==> src/rtl/chunked_adder_pkg.sv <==
// Shared definitions for the chunked (multi-cycle) wide adder:
// FSM state encoding, default geometry and the chunk-counter width.
package chunked_adder_pkg;

    // Default chunk width and chunk count; W = bw * nchunk.
    localparam int bw_default     = 4;
    localparam int nchunk_default = 4;

    // Width of a counter that indexes chunks 0 .. n-1 (at least one bit).
    function automatic int counter_width(input int n);
        return (n > 1) ? $clog2(n) : 1;
    endfunction

    localparam int kw_default = counter_width(nchunk_default);

    typedef enum logic [1:0] {
        IDLE = 2'd0,
        RUN  = 2'd1,
        DONE = 2'd2
    } state_t;

endpackage

==> src/rtl/ripple_carry_adder.sv <==
// Combinational bw-bit ripple-carry adder. Bit 1 is the LSB so that a
// chunk lifted straight out of a [W:1] operand lines up bit for bit.
module ripple_carry_adder #(
    parameter int bw = 4
) (
    input  logic [bw:1] a,
    input  logic [bw:1] b,
    input  logic        cin,
    output logic [bw:1] sum,
    output logic        cout
);

    logic c;

    // Ripple the carry from bit 1 up to bit bw.
    always_comb begin
        // NOTE: every variable written here gets a default first, so no path leaves it unassigned and no latch is inferred.
        sum = '0;
        c   = cin;
        for (int i = 1; i <= bw; i++) begin
            sum[i] = a[i] ^ b[i] ^ c;
            c      = (a[i] & b[i]) | (c & (a[i] ^ b[i]));
        end
        cout = c;
    end

endmodule

==> src/rtl/chunked_adder.sv <==
// Multi-cycle wide adder: adds two W-bit operands one bw-bit chunk per
// clock through a single ripple_carry_adder. The inter-chunk carry lives
// in a register, so the critical path is one chunk ripple regardless of W.
module chunked_adder
    import chunked_adder_pkg::*;
#(
    parameter int bw     = bw_default,
    parameter int nchunk = nchunk_default
) (
    input  logic                 clk,
    input  logic                 rst,
    input  logic                 start,
    input  logic [bw*nchunk:1]   A,
    input  logic [bw*nchunk:1]   B,
    input  logic                 cin,
    output logic                 busy,
    output logic                 done,
    output logic [bw*nchunk:1]   sum,
    output logic                 cout,
    output logic                 ovf
);

    localparam int w  = bw * nchunk;
    localparam int kw = counter_width(nchunk);
    localparam logic [kw-1:0] k_last = kw'(nchunk - 1);

    state_t          state_q, state_d;
    logic [w:1]      a_q, b_q, sum_q;
    logic            carry_q, cout_q, ovf_q;
    logic [kw-1:0]   k_q;

    logic            accept;
    logic            last_chunk;
    int              base;
    logic [bw:1]     a_chunk, b_chunk, add_sum;
    logic            add_cout;

    // A new start is taken whenever no addition is in flight.
    assign accept     = start && (state_q != RUN);
    assign last_chunk = (k_q == k_last);

    // Select chunk k of the latched operands; base is the chunk's lowest bit.
    always_comb begin
        base    = int'(k_q) * bw + 1;
        a_chunk = a_q[base +: bw];
        b_chunk = b_q[base +: bw];
    end

    ripple_carry_adder #(
        .bw(bw)
    ) u_rca (
        .a    (a_chunk),
        .b    (b_chunk),
        .cin  (carry_q),
        .sum  (add_sum),
        .cout (add_cout)
    );

    // State register.
    always_ff @(posedge clk or posedge rst) begin
        // NOTE: sequential state uses non-blocking assignments so every register samples pre-edge values.
        if (rst) state_q <= IDLE;
        else     state_q <= state_d;
    end

    // Next-state and status outputs.
    always_comb begin
        state_d = state_q;
        busy    = 1'b0;
        done    = 1'b0;
        unique case (state_q)
            IDLE: if (start) state_d = RUN;
            RUN: begin
                busy = 1'b1;
                if (last_chunk) state_d = DONE;
            end
            DONE: begin
                done    = 1'b1;
                state_d = start ? RUN : IDLE;
            end
            default: state_d = IDLE;
        endcase
    end

    // Operand latch, carry chain, chunk counter and result registers.
    always_ff @(posedge clk or posedge rst) begin
        if (rst) begin
            a_q     <= '0;
            b_q     <= '0;
            carry_q <= 1'b0;
            k_q     <= '0;
            sum_q   <= '0;
            cout_q  <= 1'b0;
            ovf_q   <= 1'b0;
        end else if (accept) begin
            a_q     <= A;
            b_q     <= B;
            carry_q <= cin;
            k_q     <= '0;
            sum_q   <= '0;
            cout_q  <= 1'b0;
            ovf_q   <= 1'b0;
        end else if (state_q == RUN) begin
            sum_q[base +: bw] <= add_sum;
            carry_q           <= add_cout;
            if (last_chunk) begin
                k_q    <= '0;
                cout_q <= add_cout;
                // Overflow is carry-out XOR carry into the MSB; the latter is
                // recovered from the MSB operand bits and the new sum bit.
                ovf_q  <= add_cout ^ (a_q[w] ^ b_q[w] ^ add_sum[bw]);
            end else begin
                k_q <= k_q + kw'(1);
            end
        end
    end

    assign sum  = sum_q;
    assign cout = cout_q;
    assign ovf  = ovf_q;

endmodule

==> config.mk <==
export PLATFORM = asap7
export DESIGN_NAME = chunked_adder
export DESIGN_NICKNAME = d
export VERILOG_FILES = /design/src/rtl/chunked_adder_pkg.sv /design/src/rtl/ripple_carry_adder.sv /design/src/rtl/chunked_adder.sv
export SDC_FILE = /design/constraint.sdc
export NUM_CORES = 1
export LEC_CHECK = 0
export ABC_CLOCK_PERIOD_IN_PS = 750
export CAP_MARGIN = 10
export CORE_MARGIN = 3
export CORE_UTILIZATION = 53
export CORNER = BC
export DETAILED_ROUTE_END_ITERATION = 6
export DONT_BUFFER_PORTS = 1
export PLACE_DENSITY = 0.71
export SYNTH_ARGS = -nofsm -noshare
export SYNTH_HDL_FRONTEND = slang
export SYNTH_SLANG_ARGS = --single-unit
==> constraint.sdc <==
# times in ps, capacitances in fF
create_clock -name clk -period 750 [get_ports clk]
set_clock_uncertainty 15 [all_clocks]
set_input_delay 150 -clock clk [delete_from_list [all_inputs] [get_ports clk]]
set_output_delay 150 -clock clk [all_outputs]
set_load 1 [all_outputs]
# [After elaboration in Yosys (flattened, before gate mapping)]
# Cells that the tools add are included.
[op_classes] addsub=3 n_eq_ne=6 shifts=4 n_reduce_logical=6 n_bitwise=23 n_mux=20
[ops] operator="$shiftx A17 B6 Y4" count=2
[ops] operator="$neg A5 Y33" count=1
[ops] operator="$shift A4 B33 Y17 const A" count=1
[ops] operator="$shiftx A4 B33 Y17" count=1
[ops] operator="$mux W16" count=2
[ops] operator="$bwmux W16" count=1
[ops] operator="$mux W1" count=11
[ops] operator="$xor A1 B1 Y1" count=11
[ops] operator="$mux W2" count=5
[ops] operator="$and A1 B1 Y1" count=8
[ops] operator="$pmux W2 S3" count=1
[ops] operator="$add A4 B1 Y5 const B" count=1
[ops] operator="$eq A2 B2 Y1 const B" count=2
[ops] operator="$ne A2 B2 Y1 const B" count=2
[ops] operator="$or A1 B1 Y1" count=4
[ops] operator="$reduce_and A2 Y1" count=2
[ops] operator="$reduce_bool A2 Y1" count=2
[ops] operator="$add A2 B1 Y2 const B" count=1
[ops] operator="$eq A2 B1 Y1 const B" count=1
[ops] operator="$logic_not A2 Y1" count=1
[ops] operator="$ne A2 B1 Y1 const B" count=1
[ops] operator="$logic_and A1 B1 Y1" count=1
[word_totals] register_bits=55

# [Logic depth before layout (Yosys ltp)]
# Gate-level depths: netlist of run 1.
[logic_depth] ltp_word=15 depth_mapped=15

# [By module]
# A second synthesis of run 1 with hierarchy kept.
[unflattened] hier_cells=272 hier_area_um2=41.116
[modules_own_cells] mod="chunked_adder" area_each_um2=39.716 cells_per_inst=260 n_inst=1 seq_area_each_um2=20.849
[modules_own_cells] mod="ripple_carry_adder" area_each_um2=1.400 cells_per_inst=12 n_inst=1 seq_area_each_um2=0.000

# [Worst setup path after synthesis of run 1]
# No wires, ideal clock.
[synth_timing] path_type="reg-to-reg" from="register k_q[1]" to="register ovf_q (netlist: ovf)" required_time_ps=719.6 setup_ps=15.4 t_arrival_ps=334.6 stages_incl_launch_ff=16 setup_slack_ps=384.9 cell_sequence="DFFASRHQNx1 > BUFx3 > BUFx2 > AND2x2 > AO21x1 > OA21x2 > FAx1 > FAx1 > INVx1 > FAx1 > INVx1 > FAx1 > BUFx2 > XNOR2x2 > XNOR2x2 > OAI22x1"
[synth_via] elab_chain_cells=15 word_cells_on_any_way=28 cone_classes="add/sub (1); eq/ne (1); shift (2); mux (3); bitwise (19); reduce/logical (2)"
[synth_rtl] element="start, declared" line_no="chunked_adder.sv:30" rtl="logic [kw-1:0] k_q;"
[synth_rtl] element="start signal, assigned" line_no="chunked_adder.sv:113" rtl="k_q <= k_q + kw'(1);"
[synth_rtl] element="$add A4 B1 Y5" line_no="chunked_adder.sv:44" rtl="base = int'(k_q) * bw + 1;"
[synth_rtl] element="$shiftx A17 B6 Y4 (on tied branches)" line_no="chunked_adder.sv:45, chunked_adder.sv:46"
[synth_rtl] element="$xor A1 B1 Y1" line_no="ripple_carry_adder.sv:22" rtl="c = (a[i] & b[i]) | (c & (a[i] ^ b[i]));"
[synth_rtl] element="$and A1 B1 Y1" line_no="ripple_carry_adder.sv:22"
[synth_rtl] element="$or A1 B1 Y1" line_no="ripple_carry_adder.sv:22"
[synth_rtl] element="$and A1 B1 Y1" line_no="ripple_carry_adder.sv:22"
[synth_rtl] element="$or A1 B1 Y1" line_no="ripple_carry_adder.sv:22"
[synth_rtl] element="$and A1 B1 Y1" line_no="ripple_carry_adder.sv:22"
[synth_rtl] element="$or A1 B1 Y1" line_no="ripple_carry_adder.sv:22"
[synth_rtl] element="$and A1 B1 Y1 or $xor A1 B1 Y1 (tied branches)" line_no="ripple_carry_adder.sv:22, ripple_carry_adder.sv:21"
[synth_rtl] element="$or A1 B1 Y1 or $xor A1 B1 Y1 (tied branches)" line_no="ripple_carry_adder.sv:22, chunked_adder.sv:111"
[synth_rtl] element="$xor A1 B1 Y1" line_no="chunked_adder.sv:111" rtl="ovf_q <= add_cout ^ (a_q[w] ^ b_q[w] ^ add_sum[bw]);"
[synth_rtl] element="$mux W1" line_no="chunked_adder.sv:106" rtl="if (last_chunk) begin"
[synth_rtl] element="$mux W1" line_no="chunked_adder.sv:103" rtl="end else if (state_q == RUN) begin"
[synth_rtl] element="$mux W1" line_no="chunked_adder.sv:95" rtl="end else if (accept) begin"
[synth_rtl] element="end signal, assigned" line_no="chunked_adder.sv:111"
[synth_rtl] element="end, declared" line_no="chunked_adder.sv:29" rtl="logic carry_q, cout_q, ovf_q;"
# Parallel ways exist; a longest one is shown, timed or not. The select of a mux whose other input is x is not followed.
# A chain may end at the register's enable or synchronous reset.

# [Final worst setup path of run 1]
# Ends and elaborated chain as after synthesis.

==> impl_results.md, run 1 <==
- Root Buffer: BUFx2
- M3 WL: 354 µm
- Vias: 2,491
- Final Cycle Share: 70.5%
- Setup violations, final: 0
- Cells after Synth: 271
- Row count: 31
- Multi-input gate area: 17.0 µm²
- # clock sinks: 55
- Gr ovfl total: 0
- Placed Cells: roughly 370
- Syn avg cell area: 0.150 µm²
- Fill cells: approximately 420
- Seq pwr share: 34.2%
- Largest net degree at the start of global routing: 56
- DR vias/cell: about 6.6
- Logic pwr share: a little under three fifths
- Cts bufs inserted: 5
- Routed WL: 837 µm
- Synth warnings: 1
- Max-slew headroom: 51.7%
- Fmax achieved: around 1900 MHz
- Final min period: 529 ps
- Die area: 218 µm²
- CP max stage cell: DFFASRHQNx1
- Post-CTS Hold Fix Bufs: 0
- VDD IR max: 4.37 mV
- Routed len/inst: 2.20 µm
- Clock latency on the worst-skew pair: 44 ps
- Layout Area Growth over Synthesis: 9.36%
- CTS tree: built
- Initial core utilization: 55.9%
- Worst-Margin Slew: 154 ps
- Crit Path Max Fanout: 29
- Share of cells above drive strength 1: 25.5%
- Hold Crit Class: reg -> reg
- Crit end category: flop
- Clock Path Buffers: 2
- RSZ-0062 raised after global routing: false
- 1st-pass router iterations: 2
- Non-Filler Instances: 380
- Routed Antenna Nets: 0
- Register area: 20.8 µm²
- Most frequent cells in the layout: DFFASRHQNx1, TIEHIx1, OA21x2
- DRC Markers: 0
- WS Path Type: reg -> reg
- CP peak stage delay: approximately 110 ps
- # resized after CTS: 0
- Die width: 14.8 µm
- Post-CTS setup buffers: 0
- Setup_tns: 0 ps
- Status: completed
- M2 wire length: 285 µm
- Crit-path most repeated cell: FAx1
- Net Sw Frac: about two fifths
- GRT Util Overall: 4.75%
- Number of library cell types mapped by synthesis: 25
- # diodes: 0
- Vias in the first global route: 2,396
- Switching Power: 282 µW
- Iter 0 DRT Violations: 105
- Critical Path, Cell by Cell: INVx1 -> AO21x1 -> OR2x2 -> OA21x2 -> FAx1 -> FAx1 -> INVx1 -> FAx1 -> INVx1 -> FAx1 -> XNOR2x2 -> XNOR2x2 -> OAI22x1
- First-pass GRT wire length: approximately 1300 µm
- IO Port Bufs: 0
- Setup crit start kind: flop
- Clock network power share: 8.6%
- Internal: 390 µW
- Final Hold Vio Count: 0
- H-tree depth: 2
- Synth Cell Area: 40.6 µm²
- Critical path required time: between 700 and 800 ps
- Worst endpoint data arrival time: between 500 and 600 ps
- Maximum capacitance violations: 0
- Final #Nets: 358
- HPWL Detailed: 642 µm
- DR WL M4: 139 µm
- Pins Over Slew Limit: 0
- Power per cell area: 15,100 nW/µm²
- Seq cells post-synth: 55
- Chip height: 14.8 µm
- Boundary pin count: 56
- Clock-pin slew of the registers on the worst-case setup and hold paths: 36 ps
- Leak pwr: 20.1 nW
- GPL Wtd Cong: 0.542
- Sequential fraction of the synthesis area: approximately half
- Placeable Area: 72.8 µm²
- Tot Pwr: approximately 670 µW
sequential cells by signal (all words and copies together), names as in the netlist:
signal	flops
a_q	16
b_q	16
carry_q	1
cout	1
k_q	2
ovf	1
state_q	2
sum	16
worst max-delay path: cells and delay by family, from the launching register on:
family | cells | cell delay [ps]
AND/OR/NAND/NOR | 1 | 16
flip-flops | 1 | 109
buffers and inverters | 3 | 97
XOR/XNOR | 2 | 60
adder cells (fa/ha/maj) | 4 | 158
AO/OA/AOI/OAI | 3 | 52
area by class of cell:
| class | count | area share, % |
|---|---|---|
| inverters | 32 | 3.25 |
| flip-flops and latches | 55 | 46.9 |
| multi-input cells | 167 | 38.2 |
| repair buffers | 2 | 0.394 |
| tie cells | 55 | 5.41 |
| clock buffers | 7 | 1.74 |
| well taps | 62 | 4.07 |
cell families after synthesis:
logic type | synth area share, %
other | 0.108
XOR/XNOR | 1.18
flip-flops | 51.3
AO/OA/AOI/OAI | 21.7
AND/OR/NAND/NOR | 17.0
buffers and inverters | 6.78
adder cells (fa/ha/maj) | 2.01
layer usage:
metal	part of all wire, %	track usage [%]
M7	0	0
M6	0	0
M5	6.8	2.30
M4	17	3.34
M3	42	8.06
M2	34	9.90
final timing paths:
| kind | start | end | slack (ps) | cells after the start |
|---|---|---|---|---|
| worst max-delay path | k_q[1]$_DFFE_PP0P_ | ovf$_DFFE_PP0P_ | 221 | 13 |
| worst min-delay path | ovf$_DFFE_PP0P_ | ovf$_DFFE_PP0P_ | 24 | 1 |
| worst max register to register | k_q[1]$_DFFE_PP0P_ | ovf$_DFFE_PP0P_ | 221 | 13 |
| worst min register to register | ovf$_DFFE_PP0P_ | ovf$_DFFE_PP0P_ | 24 | 1 |
| max in group asynchronous | rst | b_q[14]$_DFFE_PP0P_ | 573 | 2 |
| min in group asynchronous | rst | state_q[1]$_DFFE_PP0P_ | 110 | 2 |
cell usage after synthesis, drive strengths merged:
cell type	number	share of area, %
AND4	3	0.75
INV	32	3.6
OAI22	5	1.8
BUF	16	3.2
AO21	18	4.0
OAI21	17	4.9
AND3	4	0.86
NOR2	1	0.22
OA211	6	1.7
XNOR2	3	1.2
OR4	4	1.0
TIEHI	1	0.11
OA21	37	9.3
OR2	14	3.0
DFFASRHQN	55	51
FA	4	2.0
OR3	10	2.2
AND2	6	1.3
NAND2	35	7.7
per-stage QoR:
| stage | setup WS, ps | utilization [%] | hold WS, ps | cell area, µm² |
|---|---|---|---|---|
| floorplan | 385 | - | 22.3 | 43.0 |
| global placement | 235 | 60.0 | 23.9 | 43.7 |
| detailed placement | 228 | 60.0 | 23.9 | 43.7 |
| CTS | 222 | 61.1 | 24.0 | 44.5 |
| global route | 198 | 61.1 | 24.9 | 44.5 |
| finish | 221 | 61.1 | 23.8 | 44.5 |
power by group through the flow:
stage / logic (mW) / registers [mW] / clock network (mW)
5_1_grt: 0.406 / 0.234 / 0.0607
3_3_place_gp: 0.383 / 0.234 / 0
3_5_place_dp: 0.387 / 0.234 / 0
4_1_cts: 0.388 / 0.230 / 0.0580
6_report: 0.385 / 0.230 / 0.0575
2_1_floorplan: 0.378 / 0.216 / 0
Note: power is estimated with default switching activity, not from simulation.
==> run 2: changes to the inputs <==
--- a/config.mk
+++ b/config.mk
@@ -5,7 +5,7 @@
 export SDC_FILE = /design/constraint.sdc
 export NUM_CORES = 1
 export LEC_CHECK = 0
-export ABC_CLOCK_PERIOD_IN_PS = 750
+export ABC_CLOCK_PERIOD_IN_PS = 491
 export CAP_MARGIN = 10
 export CORE_MARGIN = 3
 export CORE_UTILIZATION = 53
==> constraint.sdc (replaced) <==
# times in ps, capacitances in fF
create_clock -name clk -period 491 [get_ports clk]
set_clock_uncertainty 15 [all_clocks]
set_input_delay 98.2 -clock clk [delete_from_list [all_inputs] [get_ports clk]]
set_output_delay 98.2 -clock clk [all_outputs]
set_load 1 [all_outputs]
==> run 2 against run 1 <==
Net effect: global-route usage barely moved; non-clock buffer count rose by 5; combinational power rose by 62%; sequential share of layout area fell by 0.43 points; sequential cell count did not move; die area did not move; critical path type unchanged; largest power group unchanged; highest routed layer unchanged.
==> impl_results.md, run 2 (synthesized netlist as in run 1, its figures left out) <==
- Hold Crit Class: reg -> reg
- Seq pwr share: about a third
- Share of cells above drive strength 1: 26.9%
- Vias: around 2,500
- DRC Markers: 0
- Placeable Area: 72.8 µm²
- Top Family by Delay on Critical Path: adder cells
- Iter 0 DRT Violations: 113
- Worst Path Buf+Inv: 3
- Leak pwr: 20.4 nW
- DR vias/cell: 6.56
- Switching Power: between 400 and 500 µW
- Boundary pin count: 56
- Root Buffer: BUFx2
- Tot Pwr: 1.04 mW
- Worst-Margin Slew: 181 ps
- Cts bufs inserted: 5
- GPL Wtd Cong: 0.553
- Clock latency on the worst-skew pair: between 40 and 50 ps
- Chip height: between 10 and 15 µm
- DR WL M4: 132 µm
- Critical path required time: 505 ps
- 1st-pass router iterations: 4
- Fmax achieved: roughly 2300 MHz
- Clock-pin slew of the registers on the worst-case setup and hold paths: roughly 34 ps
- Setup crit start kind: flop
- Final min period: 442 ps
- Layout Area Growth over Synthesis: 10.4%
- Setup violations, final: 0
- # resized after CTS: 0
- Vias in the first global route: 2,416
- Post-CTS Hold Fix Bufs: 0
- Routed len/inst: 2.15 µm
- VDD IR max: 6.39 mV
- Largest net degree at the start of global routing: 44
- Row count: 31
- Internal: 608 µW
- Critical Path, Cell by Cell: INVx1 -> AO21x1 -> OR2x2 -> OA21x2 -> FAx1 -> FAx1 -> INVx1 -> FAx1 -> INVx1 -> FAx1 -> XNOR2x2 -> XNOR2x2 -> OAI22x1
- Crit end category: flop
- M3 WL: 363 µm
- H-tree depth: 2
- Final instance area: ~45 µm²
- Routed WL: 829 µm
- Final Cycle Share: around nine tenths
- Crit-path most repeated cell: FAx1
- IO Port Bufs: 0
- RSZ-0062 raised after global routing: false
- Maximum capacitance violations: 0
- Setup_tns: 0 ps
- M2 wire length: 282 µm
- Area after DPL: between 40 and 50 µm²
- Routed Antenna Nets: 0
- Pins Over Slew Limit: 0
- Most frequent cells in the layout: DFFASRHQNx1, TIEHIx1, OA21x2
- GRT Util Overall: roughly 4.7%
- Final #Nets: 363
- Logic pwr share: 59.7%
- CP max stage cell: FAx1
- Clock Path Buffers: 2
- Max-slew headroom: 43.5%
- Post-CTS setup buffers: 0
- Final Hold Vio Count: 0
- # clock sinks: 55
- HPWL Detailed: 656 µm
- Net Sw Frac: 41.8%
- Worst endpoint data arrival time: approximately 460 ps
- CP peak stage delay: 102 ps
- Initial core utilization: 55.9%
- Crit Path Max Fanout: 10
- First-pass GRT wire length: 1300 µm
- CTS tree: built
- Die area: between 200 and 250 µm²
- Gr ovfl total: 0
- WS Path Type: reg -> reg
- # diodes: 0
- Power per cell area: 23,300 nW/µm²
- Die width: 14.8 µm
- Status: completed
- Clock network power share: under 10%
[run 2: cell types whose count changed in the layout (fill, tap and decap cells not counted)]
cell	delta
BUFx3	+5
BUFx8	-1
BUFx2	+2
[run 2: metrics by stage]
step | util, % | hold WS (ps) | instances | setup WS [ps]
final | 61.7 | 23.4 | 386 | 49.4
after global routing | 61.7 | 25.0 | 386 | 29.9
after CTS | 61.7 | 23.9 | 386 | 47.3
after detailed placement | 60.6 | 23.8 | 378 | 53.5
after global placement | 60.6 | 24.1 | 378 | 59.9
after floorplan | - | 22.3 | 325 | 126
[run 2: power by group through the flow]
stage                     clock network (mW)  registers (mW)  logic, mW
final                                 0.0834           0.337      0.624
after global routing                  0.0889           0.342      0.655
after CTS                             0.0841           0.338      0.626
after detailed placement                   0           0.343      0.625
after global placement                     0           0.344      0.619
after floorplan                            0           0.330      0.577
[run 2: layer usage]
| layer | share of wire, % | vias up | global-route usage (%) |
|---|---|---|---|
| M1 | - | 927 | - |
| M2 | 34 | 1420 | 9.61 |
| M3 | 44 | 150 | 8.20 |
| M4 | 16 | 34 | 3.60 |
| M5 | 6.0 | 0 | 1.96 |
| M6 | 0 | 0 | 0 |
| M7 | 0 | - | 0 |
[run 2: area by class of cell]
cell class / instances / area, µm²
multi-input combinational: 167 / 17.0
sequential: 55 / 20.8
clock buffer: 8 / 0.744
tie: 55 / 2.41
inverter: 32 / 1.44
timing repair buffer: 7 / 0.612
fill: 381 / 27.9
tap: 62 / 1.81
[run 2: path summary, 6_finish.rpt]
kind,from,end,slack [ps],cells past startpoint
max,k_q[1]$_DFFE_PP0P_,ovf$_DFFE_PP0P_,49,13
min,cout$_DFFE_PP0P_,cout$_DFFE_PP0P_,23,1
max reg2reg,k_q[1]$_DFFE_PP0P_,ovf$_DFFE_PP0P_,49,13
min reg2reg,cout$_DFFE_PP0P_,cout$_DFFE_PP0P_,23,1
max in group asynchronous,rst,b_q[6]$_DFFE_PP0P_,302,2
min in group asynchronous,rst,sum[15]$_DFFE_PP0P_,67,1
